### src/rtl/vga_fb_reader_pkg.sv
// Shared definitions for the virtual-pixel framebuffer: VGA timing, the 4x4 virtual pixel
// geometry and the column-major address mapping used by both writer and scan-out.
package vga_fb_reader_pkg;

    localparam int unsigned H_ACTIVE = 640;
    localparam int unsigned H_FP     = 16;
    localparam int unsigned H_SYNC   = 96;
    localparam int unsigned H_BP     = 48;
    localparam int unsigned H_TOTAL  = H_ACTIVE + H_FP + H_SYNC + H_BP;

    localparam int unsigned V_ACTIVE = 480;
    localparam int unsigned V_FP     = 10;
    localparam int unsigned V_SYNC   = 2;
    localparam int unsigned V_BP     = 33;
    localparam int unsigned V_TOTAL  = V_ACTIVE + V_FP + V_SYNC + V_BP;

    localparam int unsigned PIXEL_VIRTUAL_SIZE   = 4;
    localparam int unsigned VIRTUAL_PIXEL_HEIGHT = 120;
    localparam int unsigned VPIX_SHIFT           = $clog2(PIXEL_VIRTUAL_SIZE);

    // Memory data must be back before the next pixel tick latches it.
    localparam int unsigned CLK_DIV          = 2;
    localparam int unsigned MEM_READ_LATENCY = 1;
    localparam int unsigned DIV_W            = (CLK_DIV > 1) ? $clog2(CLK_DIV) : 1;

    localparam int unsigned COORD_W = 10;
    localparam int unsigned ADDR_W  = 15;
    localparam int unsigned DATA_W  = 24;

    typedef enum logic {
        StIdle,
        StScan
    } scan_state_e;

    typedef struct packed {
        logic hs_n;
        logic vs_n;
        logic visible;
    } sync_t;

    localparam sync_t SYNC_IDLE = '{hs_n: 1'b1, vs_n: 1'b1, visible: 1'b0};

    // Column-major: each virtual column holds VIRTUAL_PIXEL_HEIGHT consecutive words.
    function automatic logic [ADDR_W-1:0] fb_addr(input logic [COORD_W-1:0] px,
                                                  input logic [COORD_W-1:0] py);
        logic [ADDR_W-1:0] col;
        logic [ADDR_W-1:0] row;
        col = ADDR_W'(px >> VPIX_SHIFT);
        row = ADDR_W'(py >> VPIX_SHIFT);
        return col * ADDR_W'(VIRTUAL_PIXEL_HEIGHT) + row;
    endfunction

endpackage

### src/rtl/vga_fb_reader_timing_gen.sv
// Pixel-tick divider, x/y raster counters, stage-0 sync/visible decode and frame_done.
module vga_fb_reader_timing_gen
    import vga_fb_reader_pkg::*;
#(
    parameter int unsigned VActive = V_ACTIVE,
    parameter int unsigned VFp     = V_FP,
    parameter int unsigned VSync   = V_SYNC,
    parameter int unsigned VBp     = V_BP
) (
    input  logic               clk,
    input  logic               rst,
    input  logic               run,
    output logic               tick,
    output logic               pix_clk,
    output logic [COORD_W-1:0] x,
    output logic [COORD_W-1:0] y,
    output logic [COORD_W-1:0] x_next,
    output logic [COORD_W-1:0] y_next,
    output sync_t              sync,
    output logic               frame_end,
    output logic               frame_done
);

    localparam int unsigned VTotal = VActive + VFp + VSync + VBp;

    localparam logic [COORD_W-1:0] HLast   = COORD_W'(H_TOTAL - 1);
    localparam logic [COORD_W-1:0] VLast   = COORD_W'(VTotal - 1);
    localparam logic [COORD_W-1:0] HVis    = COORD_W'(H_ACTIVE);
    localparam logic [COORD_W-1:0] VVis    = COORD_W'(VActive);
    localparam logic [COORD_W-1:0] HsStart = COORD_W'(H_ACTIVE + H_FP);
    localparam logic [COORD_W-1:0] HsEnd   = COORD_W'(H_ACTIVE + H_FP + H_SYNC);
    localparam logic [COORD_W-1:0] VsStart = COORD_W'(VActive + VFp);
    localparam logic [COORD_W-1:0] VsEnd   = COORD_W'(VActive + VFp + VSync);

    logic [DIV_W-1:0]   div_q;
    logic [COORD_W-1:0] x_q;
    logic [COORD_W-1:0] y_q;
    logic               frame_done_q;

    assign tick    = (div_q == DIV_W'(CLK_DIV - 1));
    assign pix_clk = (div_q < DIV_W'(CLK_DIV / 2));

    // The divider free-runs in every state so ticks stay evenly spaced across IDLE/SCAN.
    always_ff @(posedge clk or posedge rst) begin
        if (rst) begin
            div_q <= '0;
        end else if (tick) begin
            div_q <= '0;
        end else begin
            div_q <= div_q + DIV_W'(1);
        end
    end

    always_comb begin
        x_next = x_q;
        y_next = y_q;
        if (!run) begin
            x_next = '0;
            y_next = '0;
        end else if (tick) begin
            if (x_q == HLast) begin
                x_next = '0;
                y_next = (y_q == VLast) ? '0 : y_q + COORD_W'(1);
            end else begin
                x_next = x_q + COORD_W'(1);
            end
        end
    end

    assign frame_end = run && tick && (x_q == HLast) && (y_q == VLast);

    always_ff @(posedge clk or posedge rst) begin
        if (rst) begin
            x_q          <= '0;
            y_q          <= '0;
            frame_done_q <= 1'b0;
        end else begin
            x_q          <= x_next;
            y_q          <= y_next;
            frame_done_q <= frame_end;
        end
    end

    always_comb begin
        sync         = SYNC_IDLE;
        sync.hs_n    = !(run && (x_q >= HsStart) && (x_q < HsEnd));
        sync.vs_n    = !(run && (y_q >= VsStart) && (y_q < VsEnd));
        sync.visible = run && (x_q < HVis) && (y_q < VVis);
    end

    assign x          = x_q;
    assign y          = y_q;
    assign frame_done = frame_done_q;

endmodule

### src/rtl/vga_fb_reader.sv
// Framebuffer scan-out: IDLE/SCAN control, read address generation and a two-tick output
// pipeline that lines memory data up with the delayed sync and blank signals.
module vga_fb_reader
    import vga_fb_reader_pkg::*;
#(
    parameter int unsigned VActive = V_ACTIVE,
    parameter int unsigned VFp     = V_FP,
    parameter int unsigned VSync   = V_SYNC,
    parameter int unsigned VBp     = V_BP
) (
    input  logic               clk,
    input  logic               rst,
    input  logic               scan_en,
    output logic [ADDR_W-1:0]  read_mem_address,
    input  logic [DATA_W-1:0]  read_mem_data,
    output logic [COORD_W-1:0] x,
    output logic [COORD_W-1:0] y,
    output logic [7:0]         vga_r,
    output logic [7:0]         vga_g,
    output logic [7:0]         vga_b,
    output logic               vga_hs,
    output logic               vga_vs,
    output logic               vga_blank_n,
    output logic               vga_sync_n,
    output logic               vga_clk,
    output logic               frame_done
);

    localparam logic [COORD_W-1:0] HVis = COORD_W'(H_ACTIVE);
    localparam logic [COORD_W-1:0] VVis = COORD_W'(VActive);

    scan_state_e state_q;
    scan_state_e state_d;

    logic               scanning;
    logic               tick;
    logic               frame_end;
    logic [COORD_W-1:0] x_next;
    logic [COORD_W-1:0] y_next;
    sync_t              sync_s0;

    logic [ADDR_W-1:0]  addr_q;
    sync_t              sync_s1_q;
    logic [DATA_W-1:0]  data_s1_q;
    sync_t              sync_out_q;
    logic [DATA_W-1:0]  rgb_q;

    assign scanning = (state_q == StScan);

    vga_fb_reader_timing_gen #(
        .VActive (VActive),
        .VFp     (VFp),
        .VSync   (VSync),
        .VBp     (VBp)
    ) u_timing (
        .clk        (clk),
        .rst        (rst),
        .run        (scanning),
        .tick       (tick),
        .pix_clk    (vga_clk),
        .x          (x),
        .y          (y),
        .x_next     (x_next),
        .y_next     (y_next),
        .sync       (sync_s0),
        .frame_end  (frame_end),
        .frame_done (frame_done)
    );

    // scan_en is only sampled at frame boundaries, so frames are never cut short.
    always_comb begin
        state_d = state_q;
        case (state_q)
            StIdle:  if (tick && scan_en) state_d = StScan;
            StScan:  if (frame_end && !scan_en) state_d = StIdle;
            default: state_d = StIdle;
        endcase
    end

    always_ff @(posedge clk or posedge rst) begin
        if (rst) begin
            state_q <= StIdle;
        end else begin
            state_q <= state_d;
        end
    end

    // Address follows the counters' next value so both change on the same tick.
    always_ff @(posedge clk or posedge rst) begin
        if (rst) begin
            addr_q <= '0;
        end else if (tick) begin
            if ((x_next < HVis) && (y_next < VVis)) begin
                addr_q <= fb_addr(x_next, y_next);
            end else begin
                addr_q <= '0;
            end
        end
    end

    always_ff @(posedge clk or posedge rst) begin
        if (rst) begin
            sync_s1_q  <= SYNC_IDLE;
            data_s1_q  <= '0;
            sync_out_q <= SYNC_IDLE;
            rgb_q      <= '0;
        end else if (tick) begin
            sync_s1_q  <= sync_s0;
            data_s1_q  <= read_mem_data;
            sync_out_q <= sync_s1_q;
            rgb_q      <= sync_s1_q.visible ? data_s1_q : '0;
        end
    end

    assign read_mem_address = addr_q;
    assign vga_r            = rgb_q[23:16];
    assign vga_g            = rgb_q[15:8];
    assign vga_b            = rgb_q[7:0];
    assign vga_hs           = sync_out_q.hs_n;
    assign vga_vs           = sync_out_q.vs_n;
    assign vga_blank_n      = sync_out_q.visible;
    assign vga_sync_n       = 1'b0;

endmodule

### config.mk
export PLATFORM = ihp-sg13g2
export DESIGN_NAME = vga_fb_reader
export DESIGN_NICKNAME = d
export VERILOG_FILES = /design/src/rtl/vga_fb_reader_pkg.sv /design/src/rtl/vga_fb_reader_timing_gen.sv /design/src/rtl/vga_fb_reader.sv
export SDC_FILE = /design/constraint.sdc
export NUM_CORES = 1
export LEC_CHECK = 0
export ABC_CLOCK_PERIOD_IN_PS = 3700
export BUFFER_PORTS_ARGS = -buffer_cell sg13g2_buf_2
export CAP_MARGIN = 10
export CORE_MARGIN = 20
export CORE_UTILIZATION = 40
export DETAILED_ROUTE_END_ITERATION = 12
export GPL_ROUTABILITY_DRIVEN = 0
export SETUP_SLACK_MARGIN = 0.05
export SLEW_MARGIN = 10
export SYNTH_ARGS = -nofsm -noshare
export SYNTH_HDL_FRONTEND = slang
export SYNTH_HIERARCHICAL = 1
export SYNTH_SLANG_ARGS = --single-unit
### constraint.sdc
create_clock -name clk -period 3.7 [get_ports clk]
set_input_delay 0.185 -clock clk [delete_from_list [all_inputs] [get_ports clk]]
set_output_delay 0.185 -clock clk [all_outputs]
set_load 0.02 [all_outputs]
==> results of run 1 <==
-- routing by layer --
layer	wire, um	share of wire	track usage	up-vias
Metal5	0	0	0	-
Metal4	310	0.017	0	0
Metal3	7740	0.42	0.0988	74
Metal2	10200	0.56	0.183	1946
Metal1	-	-	-	2175
-- through the flow --
stage / hold slack [ns] / setup WS [ns] / cell area, sq um / cells
final: 0.0771 / 0.644 / 10700 / 671
after global routing: 0.0581 / 0.437 / 10700 / 671
after floorplan: 0.259 / 1.06 / 9040 / 534
after CTS: 0.0466 / 0.666 / 10700 / 671
after detailed placement: 0.285 / 0.671 / 9900 / 650
after global placement: 0.279 / 0.787 / 9900 / 650
-- cell families after synthesis --
| kind of cell | Yosys count |
|---|---|
| flops | 92 |
| buf+inv | 74 |
| compound gates | 115 |
| other cells | 1 |
| xor+xnor | 40 |
| simple gates | 186 |
| mux | 26 |
-- power by group through the flow --
stage	clock network (mW)	logic, mW	registers (mW)
final	0.942	0.837	1.51
after global routing	0.988	0.920	1.52
after CTS	0.952	0.838	1.51
after detailed placement	0	0.836	1.52
after global placement	0	0.824	1.52
after floorplan	0	0.637	1.56
-- critical path: cells and delay by family (launching register included) --
| kind | cells | cell delay (ns) |
|---|---|---|
| and+or+nand+nor | 10 | 1.83 |
| buffers and inverters | 1 | 0.24 |
| AOI/OAI and AO/OA | 4 | 0.61 |
| DFF | 1 | 0.24 |
-- state kept, by name, indices dropped and copies added, names as in the netlist --
register,flops
scanning,1
read_mem_address,15
vga_hs,1
u_timing/y,10
rgb_q,24
data_s1_q,24
vga_vs,1
u_timing/frame_done,1
u_timing/x,10
sync_s1_q,3
vga_blank_n,1
u_timing/tick,1
-- worst paths after layout --
check                      cells after the start  slack, ns                    to
min reg2reg                                    2       0.29                vga_vs
min in group asynchronous                      2       0.21             rgb_q[21]
min                                            3       0.08              scanning
max reg2reg                                   15       0.64  read_mem_address[13]
max                                           15       0.64  read_mem_address[13]
max in group asynchronous                      5       2.75          data_s1_q[5]
-- cell type report --
cell class | count | area, sq um
Clock inverter | 4 | 21.8
Tie cell | 1 | 7.26
Timing Repair Buffer | 146 | 1220
Clock buffer | 17 | 749
Multi-Input combinational cell | 367 | 3920
Sequential cell | 92 | 4510
Inverter | 44 | 243
Fill cell | 1249 | 11400
-- cell usage in the layout (no fill, tap or decap) --
cell / n
dfrbpq_1: 92
buf_2: 90
buf_1: 56
inv_1: 46
o21ai_1: 45
nand2_1: 43
nor2_1: 33
a22oi_1: 29
mux2_1: 26
xnor2_1: 21
nand2b_1: 20
a21oi_1: 20
xor2_1: 19
buf_16: 16
nand3_1: 15
nor2b_1: 14
a221oi_1: 13
and2_1: 12
nand4_1: 9
nor3_1: 8
or2_1: 7
a21o_1: 7
and3_1: 4
nor2_2: 3
nand3b_1: 3
or4_1: 3
nor4_1: 3
inv_2: 2
or2_2: 2
or3_1: 2
and4_1: 2
nand2b_2: 1
a21oi_2: 1
nor4_2: 1
tielo: 1
buf_8: 1
nor3_2: 1
==> flow_metrics.env, run 1 <==
export IMPL_total_power_mw=3.29
export IMPL_cts_tree="done"
export IMPL_cts_sinks=92
export IMPL_power_frac_seq=0.459
export IMPL_end_kind="flip-flop"
export IMPL_grt_max_degree=17
export IMPL_hp_class="input pin to flip-flop"
export IMPL_cts_buffer_depth=2
export IMPL_tightest_slew_ns=0.481
export IMPL_synth_comb_area_leader="simple AND/OR/NAND/NOR gates"
export IMPL_leakage_nw=785
export IMPL_tns_ns=0
export IMPL_synthesis_nets=561
export IMPL_rr_startpoint="u_timing/x[8]"
export IMPL_vias=4195
export IMPL_wl_mm=18.3
export IMPL_drc=0
export IMPL_postCtsHoldBufs=0
export IMPL_wire_per_inst_um=27.3
export IMPL_cts_buffers=17
export IMPL_track_usage=0.0679
export IMPL_root_buffer="buf_8"
export IMPL_dp_hpwl_mm=14.5
export IMPL_drt_pass1_iter_count=4
export IMPL_p_int_mw=2.45
export IMPL_ctsResizeCount=0
export IMPL_post_route_period_util=0.826
export IMPL_syn_area_sq_mm=0.00904
export IMPL_path_class="flip-flop to flip-flop"
export IMPL_synth_compound_area_frac=0.132
export IMPL_synth_commonest_cells="dfrbpq_1, o21ai_1, nand2_1, inv_1, nor2_1"
export IMPL_cts_setup_buffers=0
export IMPL_vdd_drop_max_mv=3.19
export IMPL_syn2layout_area_growth_pct=18.0
export IMPL_comb_power_share=0.254
export IMPL_violations="fanout limit"
export IMPL_core_area_sq_mm=0.0221
export IMPL_port_buffers=90
export IMPL_final_antenna_net_count=0
export IMPL_yosysMostFrequentCell="dfrbpq_1"
export IMPL_worstHoldStart="scan_en"
export IMPL_max_clock_freq_mhz=327
export IMPL_cp_data_arrival_time_ns=3.23
export IMPL_fin_crit_ns=3.06
export IMPL_final_nets=696
export IMPL_slowest_delay_ns=0.39
export IMPL_routed_via_density=6.25
export IMPL_die_area_sq_mm=0.0362
export IMPL_die_w_um=190
export IMPL_die_h_um=190
export IMPL_clk_pin_slew_ns=0.03
export IMPL_cp_slowest_cell="nor4_1"
export IMPL_drt_iter0_drc=284
export IMPL_clock_latency_ns=0.29
export IMPL_skew_ns=0.00364
export IMPL_fin_util=0.483
export IMPL_drv_fanout=1
export IMPL_hold_viol=0
export IMPL_drive_gt1_frac=0.176
export IMPL_synthFlopType="dfrbpq_1"
export IMPL_cp_cell_sequence="nand2_1, nor4_1, buf_1, nand3_1, or3_1, a21oi_1, nand2b_2, a21oi_2, nor4_2, o21ai_1, a221oi_1, nor2b_1, nand4_1, nor2b_1, or4_1"
export IMPL_synth_cells=534
export IMPL_synth_top_area_cell="dfrbpq_1"
export IMPL_rows=39
export IMPL_yosysUniqueCellTypes=38
export IMPL_grt_pass1_wl_mm=28.3
export IMPL_setup_viol=0
export IMPL_yosysWarnings=4
export IMPL_synthesis_area_per_instance_sq_um=16.9
export IMPL_post_synth_top_area_fraction=0.499
export IMPL_cp_max_fo=7
export IMPL_clkPwrFrac=0.286
export IMPL_grt_pass1_vias=4251
export IMPL_synth_xor_area_frac=0.0642
export IMPL_ios=92
export IMPL_htree_levels=4
export IMPL_crit_path_start="u_timing/x[8]"
export IMPL_drv_slew=0
export IMPL_worstPathRequired_ns=3.87
export IMPL_ys_ff_latch=92
export IMPL_grt_overflow_total=0
export IMPL_antenna_found_initial=0
export IMPL_start_util=0.409
export IMPL_synth_area_leaders="dfrbpq_1, mux2_1, o21ai_1"
export IMPL_synth_mux_area_frac=0.0522
export IMPL_status="complete, but fails checks"
export IMPL_taps=0
export IMPL_synth_simple_gate_area_share=0.184
export IMPL_diodes=0
export IMPL_ys_seq_area_frac=0.499
export IMPL_swShare=0.256
export IMPL_timing_critical_path_mode_cell="nor2b_1"
export IMPL_grt_setup_unrepaired="no"
export IMPL_p_switching_mw=0.843
export IMPL_slew_headroom=0.808
export IMPL_drv_cap=0
export IMPL_critPathLaunchType="flip-flop"
export IMPL_power_density_mw_per_mm2=309
(Power assumes the default switching activity.)
==> run 2, diff against run 1 <==
- ABC_CLOCK_PERIOD_IN_PS: 3700 -> 3200
- clock period: 3.7 -> 3.2 ns (I/O delays scaled with it)
==> run 2 against run 1 <==
Net effect:
- the run still ends with fanout limit unresolved
- global-route usage increased by 0.068 points
- setup slack got worse by 0.34 ns
- flip-flop and latch count is the same
- final cell count rose by 0.45%
- critical path type unchanged
- largest cell class unchanged
- largest power group unchanged
==> flow_metrics.env, run 2 (same netlist as run 1, synthesis figures left out) <==
export IMPL_nFillCells=1326
export IMPL_reg2reg_slack_ns=0.30
export IMPL_timing_final_ws_setup_ns=0.302
export IMPL_drv_slew=0
export IMPL_tns_ns=0
export IMPL_setup_viol=0
export IMPL_tightest_slew_ns=0.324
export IMPL_layout_commonest_cell="buf_2"
export IMPL_cts_buffers=17
export IMPL_vias=4256
export IMPL_drt_pass1_iter_count=4
export IMPL_routed_via_density=6.31
export IMPL_final_cell_mix="buf_2, dfrbpq_1, buf_1"
export IMPL_diodes=0
export IMPL_track_usage=0.0686
export IMPL_rows=39
export IMPL_cts_sinks=92
export IMPL_dp_hpwl_mm=14.9
export IMPL_grt_pass1_wl_mm=28.9
export IMPL_die_area_sq_mm=0.0362
export IMPL_grt_max_degree=17
export IMPL_vdd_drop_max_mv=4.13
export IMPL_clk_pin_slew_ns=0.03
export IMPL_post_route_period_util=0.906
export IMPL_clock_latency_ns=0.29
export IMPL_drt_iter0_drc=306
export IMPL_postCtsHoldBufs=0
export IMPL_wire_per_inst_um=27.7
export IMPL_drc=0
export IMPL_p_switching_mw=0.992
export IMPL_rr_endpoint="read_mem_address[13]"
export IMPL_max_clock_freq_mhz=345
export IMPL_leakage_nw=768
export IMPL_cp_data_arrival_time_ns=3.07
export IMPL_cts_buffer_depth=2
export IMPL_place_ws_ns=0.259
export IMPL_cp_depth=17
export IMPL_cp_cell_sequence="nand4_1, buf_4, buf_1, or2_2, xor2_1, nor2_1, buf_1, buf_1, nand3b_1, o21ai_1, a221oi_1, nor2_1, a221oi_1, or3_1, nand4_1, nor2b_1, or4_1"
export IMPL_comb_power_share=0.260
export IMPL_critPathTopFamily="simple AND/OR/NAND/NOR gates"
export IMPL_power_density_mw_per_mm2=358
export IMPL_end_kind="flip-flop"
export IMPL_swShare=0.259
export IMPL_power_frac_seq=0.456
export IMPL_cts_setup_buffers=0
export IMPL_timing_critical_path_mode_cell="buf_1"
export IMPL_fin_crit_ns=2.90
export IMPL_crit_end="read_mem_address[13]"
export IMPL_port_buffers=90
export IMPL_antenna_found_initial=0
export IMPL_hp_class="input pin to flip-flop"
export IMPL_skew_ns=0.00330
export IMPL_final_nets=699
export IMPL_grt_overflow_total=0
export IMPL_status="complete, but fails checks"
export IMPL_grt_setup_unrepaired="no"
export IMPL_wl_mm=18.7
export IMPL_taps=0
export IMPL_drv_cap=0
export IMPL_path_class="flip-flop to flip-flop"
export IMPL_hold_viol=0
export IMPL_drive_gt1_frac=0.184
export IMPL_start_util=0.409
export IMPL_grt_pass1_vias=4325
export IMPL_slew_headroom=0.871
export IMPL_htree_levels=4
export IMPL_ctsResizeCount=0
export IMPL_root_buffer="buf_8"
export IMPL_drv_fanout=1
export IMPL_p_int_mw=2.84
export IMPL_slowest_delay_ns=0.24
export IMPL_rr_worst_depth=17
export IMPL_ios=92
export IMPL_die_h_um=190
export IMPL_cp_slowest_cell="a221oi_1"
export IMPL_syn2layout_area_growth_pct=18.4
export IMPL_cp_max_fo=8
export IMPL_core_area_sq_mm=0.0221
export IMPL_critPathBufInv=4
export IMPL_rr_startpoint="u_timing/x[1]"
export IMPL_crit_path_start="u_timing/x[1]"
export IMPL_worstPathRequired_ns=3.37
export IMPL_violations="fanout limit"
export IMPL_clkPwrFrac=0.284
export IMPL_final_antenna_net_count=0
export IMPL_cts_tree="done"
export IMPL_critPathLaunchType="flip-flop"
export IMPL_die_w_um=190
[run 2: layout make-up]
cell class	count	area, sq um	area share
flip-flops and latches	92	4510	0.421
multi-input cells	367	3920	0.366
repair buffers	149	1260	0.118
clock buffers	17	749	0.0700
inverters	44	243	0.0227
clock inverters	4	21.8	0.00203
tie cells	1	7.26	0.000678
[run 2: power groups by stage]
| stage | registers, mW | logic (mW) | clock network [mW] |
|---|---|---|---|
| 2_1_floorplan | 1.80 | 0.736 | 0 |
| 6_report | 1.75 | 0.996 | 1.09 |
| 5_1_grt | 1.76 | 1.10 | 1.14 |
| 3_5_place_dp | 1.76 | 0.991 | 0 |
| 3_3_place_gp | 1.76 | 0.969 | 0 |
| 4_1_cts | 1.75 | 0.992 | 1.10 |
[run 2: worst min-delay path by stage]
stage,start,to,cells after the start
2_1_floorplan,scanning,scanning,2
3_3_place_gp,sync_s1_q[1],vga_vs,2
3_5_place_dp,sync_s1_q[1],vga_vs,2
4_1_cts,scan_en,scanning,3
5_1_grt,read_mem_data[7],data_s1_q[7],2
6_report,scan_en,scanning,3
[run 2: tightest hold or removal path, stage by stage]
cell	delay, ns
buf_2	0.06
inv_1	0.03
a21oi_1	0.06
[run 2: stage by stage]
stage               instance area [sq um]  hold WS [ns]  cells  power (mW)  utilization
global placement                     9920         0.275    652        2.73        0.449
finish                              10700        0.0502    674        3.83        0.485
CTS                                 10700        0.0295    673        3.84        0.484
detailed placement                   9920         0.290    652        2.75        0.449
floorplan                            9040         0.259    534        2.53            -
global route                        10700        0.0350    674        4.00        0.485
[run 2: layer usage]
layer,up-vias,global-route usage,wire length [um]
Metal4,0,0.000742,483
Metal5,-,0,0
Metal1,2176,-,-
Metal2,1969,0.183,10400
Metal3,111,0.101,7810
==> run 3, diff against run 2 <==
- CORE_MARGIN: 20 -> 24
- GPL_TIMING_DRIVEN: not set -> 0
==> run 3 against run 2 <==
Net effect:
- utilization grew 1.8 points
- count of clock-buffer cells in the layout is the same
- the run still ends with fanout limit unresolved
- highest routed layer is now Metal5
- final cell count grew 4.9%
- first-iteration DRC count decreased by 2.9%
==> flow_metrics.env, run 3 (same netlist as run 1, synthesis figures left out) <==
export IMPL_cts_buffers=17
export IMPL_reg2reg_slack_ns=0.28
export IMPL_wl_metal2_mm=11.2
export IMPL_grt_pass1_vias=4338
export IMPL_slowest_delay_ns=0.28
export IMPL_vdd_drop_max_mv=5.02
export IMPL_final_cell_mix="buf_2, dfrbpq_1, buf_1"
export IMPL_design_area_sq_mm=0.0111
export IMPL_diodes=0
export IMPL_layout_commonest_cell="buf_2"
export IMPL_critPathTopFamily="simple AND/OR/NAND/NOR gates"
export IMPL_clk_pin_slew_ns=0.03
export IMPL_skew_ns=0.00634
export IMPL_wl_mm=20.5
export IMPL_critPathLaunchType="flip-flop"
export IMPL_port_buffers=90
export IMPL_drv_cap=0
export IMPL_drt_iter0_drc=297
export IMPL_rows=39
export IMPL_die_h_um=198
export IMPL_cts_buffer_depth=2
export IMPL_timing_final_ws_setup_ns=0.282
export IMPL_placed_area_sq_mm=0.0102
export IMPL_root_buffer="buf_8"
export IMPL_grt_overflow_total=0
export IMPL_core_area_sq_mm=0.0221
export IMPL_routed_via_density=6.42
export IMPL_p_switching_mw=1.02
export IMPL_violations="fanout limit"
export IMPL_hold_viol=0
export IMPL_cts_tree="done"
export IMPL_post_route_period_util=0.912
export IMPL_cp_cell_sequence="buf_4, nand4_1, buf_4, buf_1, or2_2, nor2_1, xnor2_1, nor2_2, buf_1, inv_2, buf_1, o21ai_1, a221oi_1, inv_1, a221oi_1, or3_1, nand4_1, nor2b_1, or4_1"
export IMPL_grt_pass1_wl_mm=30.8
export IMPL_ios=92
export IMPL_drv_slew=0
export IMPL_drt_pass1_iter_count=5
export IMPL_swShare=0.259
export IMPL_postCtsHoldBufs=0
export IMPL_wire_per_inst_um=29.0
export IMPL_place_ws_ns=-0.355
export IMPL_status="complete, but fails checks"
export IMPL_final_nets=732
export IMPL_syn2layout_area_growth_pct=23.3
export IMPL_total_power_mw=3.95
export IMPL_p_int_mw=2.93
export IMPL_drv_fanout=1
export IMPL_cts_sinks=92
export IMPL_fin_hold_ws_ns=0.0438
export IMPL_grt_max_degree=17
export IMPL_end_kind="flip-flop"
export IMPL_hp_class="input pin to flip-flop"
export IMPL_track_usage=0.0687
export IMPL_grt_setup_unrepaired="no"
export IMPL_wl_metal3_mm=8.33
export IMPL_vias=4540
export IMPL_metal4_length_um=956
export IMPL_die_w_um=198
export IMPL_cp_data_arrival_time_ns=3.09
export IMPL_clkPwrFrac=0.278
export IMPL_fin_crit_ns=2.92
export IMPL_start_util=0.408
export IMPL_timing_critical_path_mode_cell="buf_1"
export IMPL_power_frac_seq=0.442
export IMPL_clock_latency_ns=0.29
export IMPL_dp_hpwl_mm=16.2
export IMPL_htree_levels=4
export IMPL_slew_headroom=0.872
export IMPL_setup_viol=0
export IMPL_cp_max_fo=8
export IMPL_tightest_slew_ns=0.321
export IMPL_cp_slowest_cell="a221oi_1"
export IMPL_tns_ns=0
export IMPL_max_clock_freq_mhz=343
export IMPL_drive_gt1_frac=0.209
export IMPL_path_class="flip-flop to flip-flop"
export IMPL_worstPathRequired_ns=3.38
export IMPL_antenna_found_initial=0
export IMPL_power_density_mw_per_mm2=354
export IMPL_taps=0
export IMPL_comb_power_share=0.280
export IMPL_leakage_nw=756
export IMPL_drc=0
export IMPL_die_area_sq_mm=0.0393
export IMPL_final_antenna_net_count=0
export IMPL_critPathBufInv=7
==> run 3: per-stage QoR <==
| stage | util | instances |
|---|---|---|
| 2_1_floorplan | - | 534 |
| 3_3_place_gp | 0.445 | 624 |
| 3_5_place_dp | 0.460 | 670 |
| 4_1_cts | 0.497 | 694 |
| 5_1_grt | 0.503 | 707 |
| 6_report | 0.503 | 707 |
==> run 3: what timing repair did <==
| item | in CTS | in global routing |
|---|---|---|
| pin swaps | 2 | 14 |
| setup buffers | 3 | 13 |
| setup endpoints to repair | 5 | 5 |
| resized for setup | 4 | 13 |
==> run 3: worst reg2reg max path, stage by stage, from the launching register on <==
cell and delay [ns]:
dfrbpq_1 0.18, buf_4 0.12, nand4_1 0.11, buf_4 0.11
buf_1 0.10, or2_2 0.15, nor2_1 0.08, xnor2_1 0.11
nor2_2 0.08, buf_1 0.11, inv_2 0.04, buf_1 0.18
o21ai_1 0.11, a221oi_1 0.28, inv_1 0.11, a221oi_1 0.28
or3_1 0.16, nand4_1 0.20, nor2b_1 0.12, or4_1 0.19
==> run 3: power by group through the flow <==
stage          registers, mW  logic [mW]  clock network [mW]
3_5_place_dp            1.75        1.09                   0
4_1_cts                 1.74        1.09                1.11
2_1_floorplan           1.80       0.736                   0
6_report                1.74        1.11                1.10
3_3_place_gp            1.76        1.03                   0
5_1_grt                 1.75        1.21                1.15
==> run 3: path summary, 6_finish.rpt <==
path | from | to | depth (start not counted)
worst max-delay path | u_timing/tick | read_mem_address[13] | 19
max in group asynchronous | rst | data_s1_q[1] | 6
worst min register to register | u_timing/tick | u_timing/tick | 1
min in group asynchronous | rst | u_timing/y[9] | 2
worst min-delay path | scan_en | scanning | 3
worst max register to register | u_timing/tick | read_mem_address[13] | 19
==> run 3: layout make-up <==
class | instances | area [sq um]
multi-input cells | 367 | 3950
inverters | 44 | 243
clock inverters | 4 | 21.8
tie cells | 1 | 7.26
fillers | 1284 | 11000
flip-flops and latches | 92 | 4510
repair buffers | 152 | 1300
plain buffers | 30 | 367
clock buffers | 17 | 749
==> run 3: routing by layer <==
metal   global-route usage  vias to the layer above  part of all wire
Metal3              0.0974                      166              0.41
Metal4             0.00295                        2             0.047
Metal5                   0                        -            0.0013
Metal2               0.185                     2117              0.55
Metal1                   -                     2255                 -
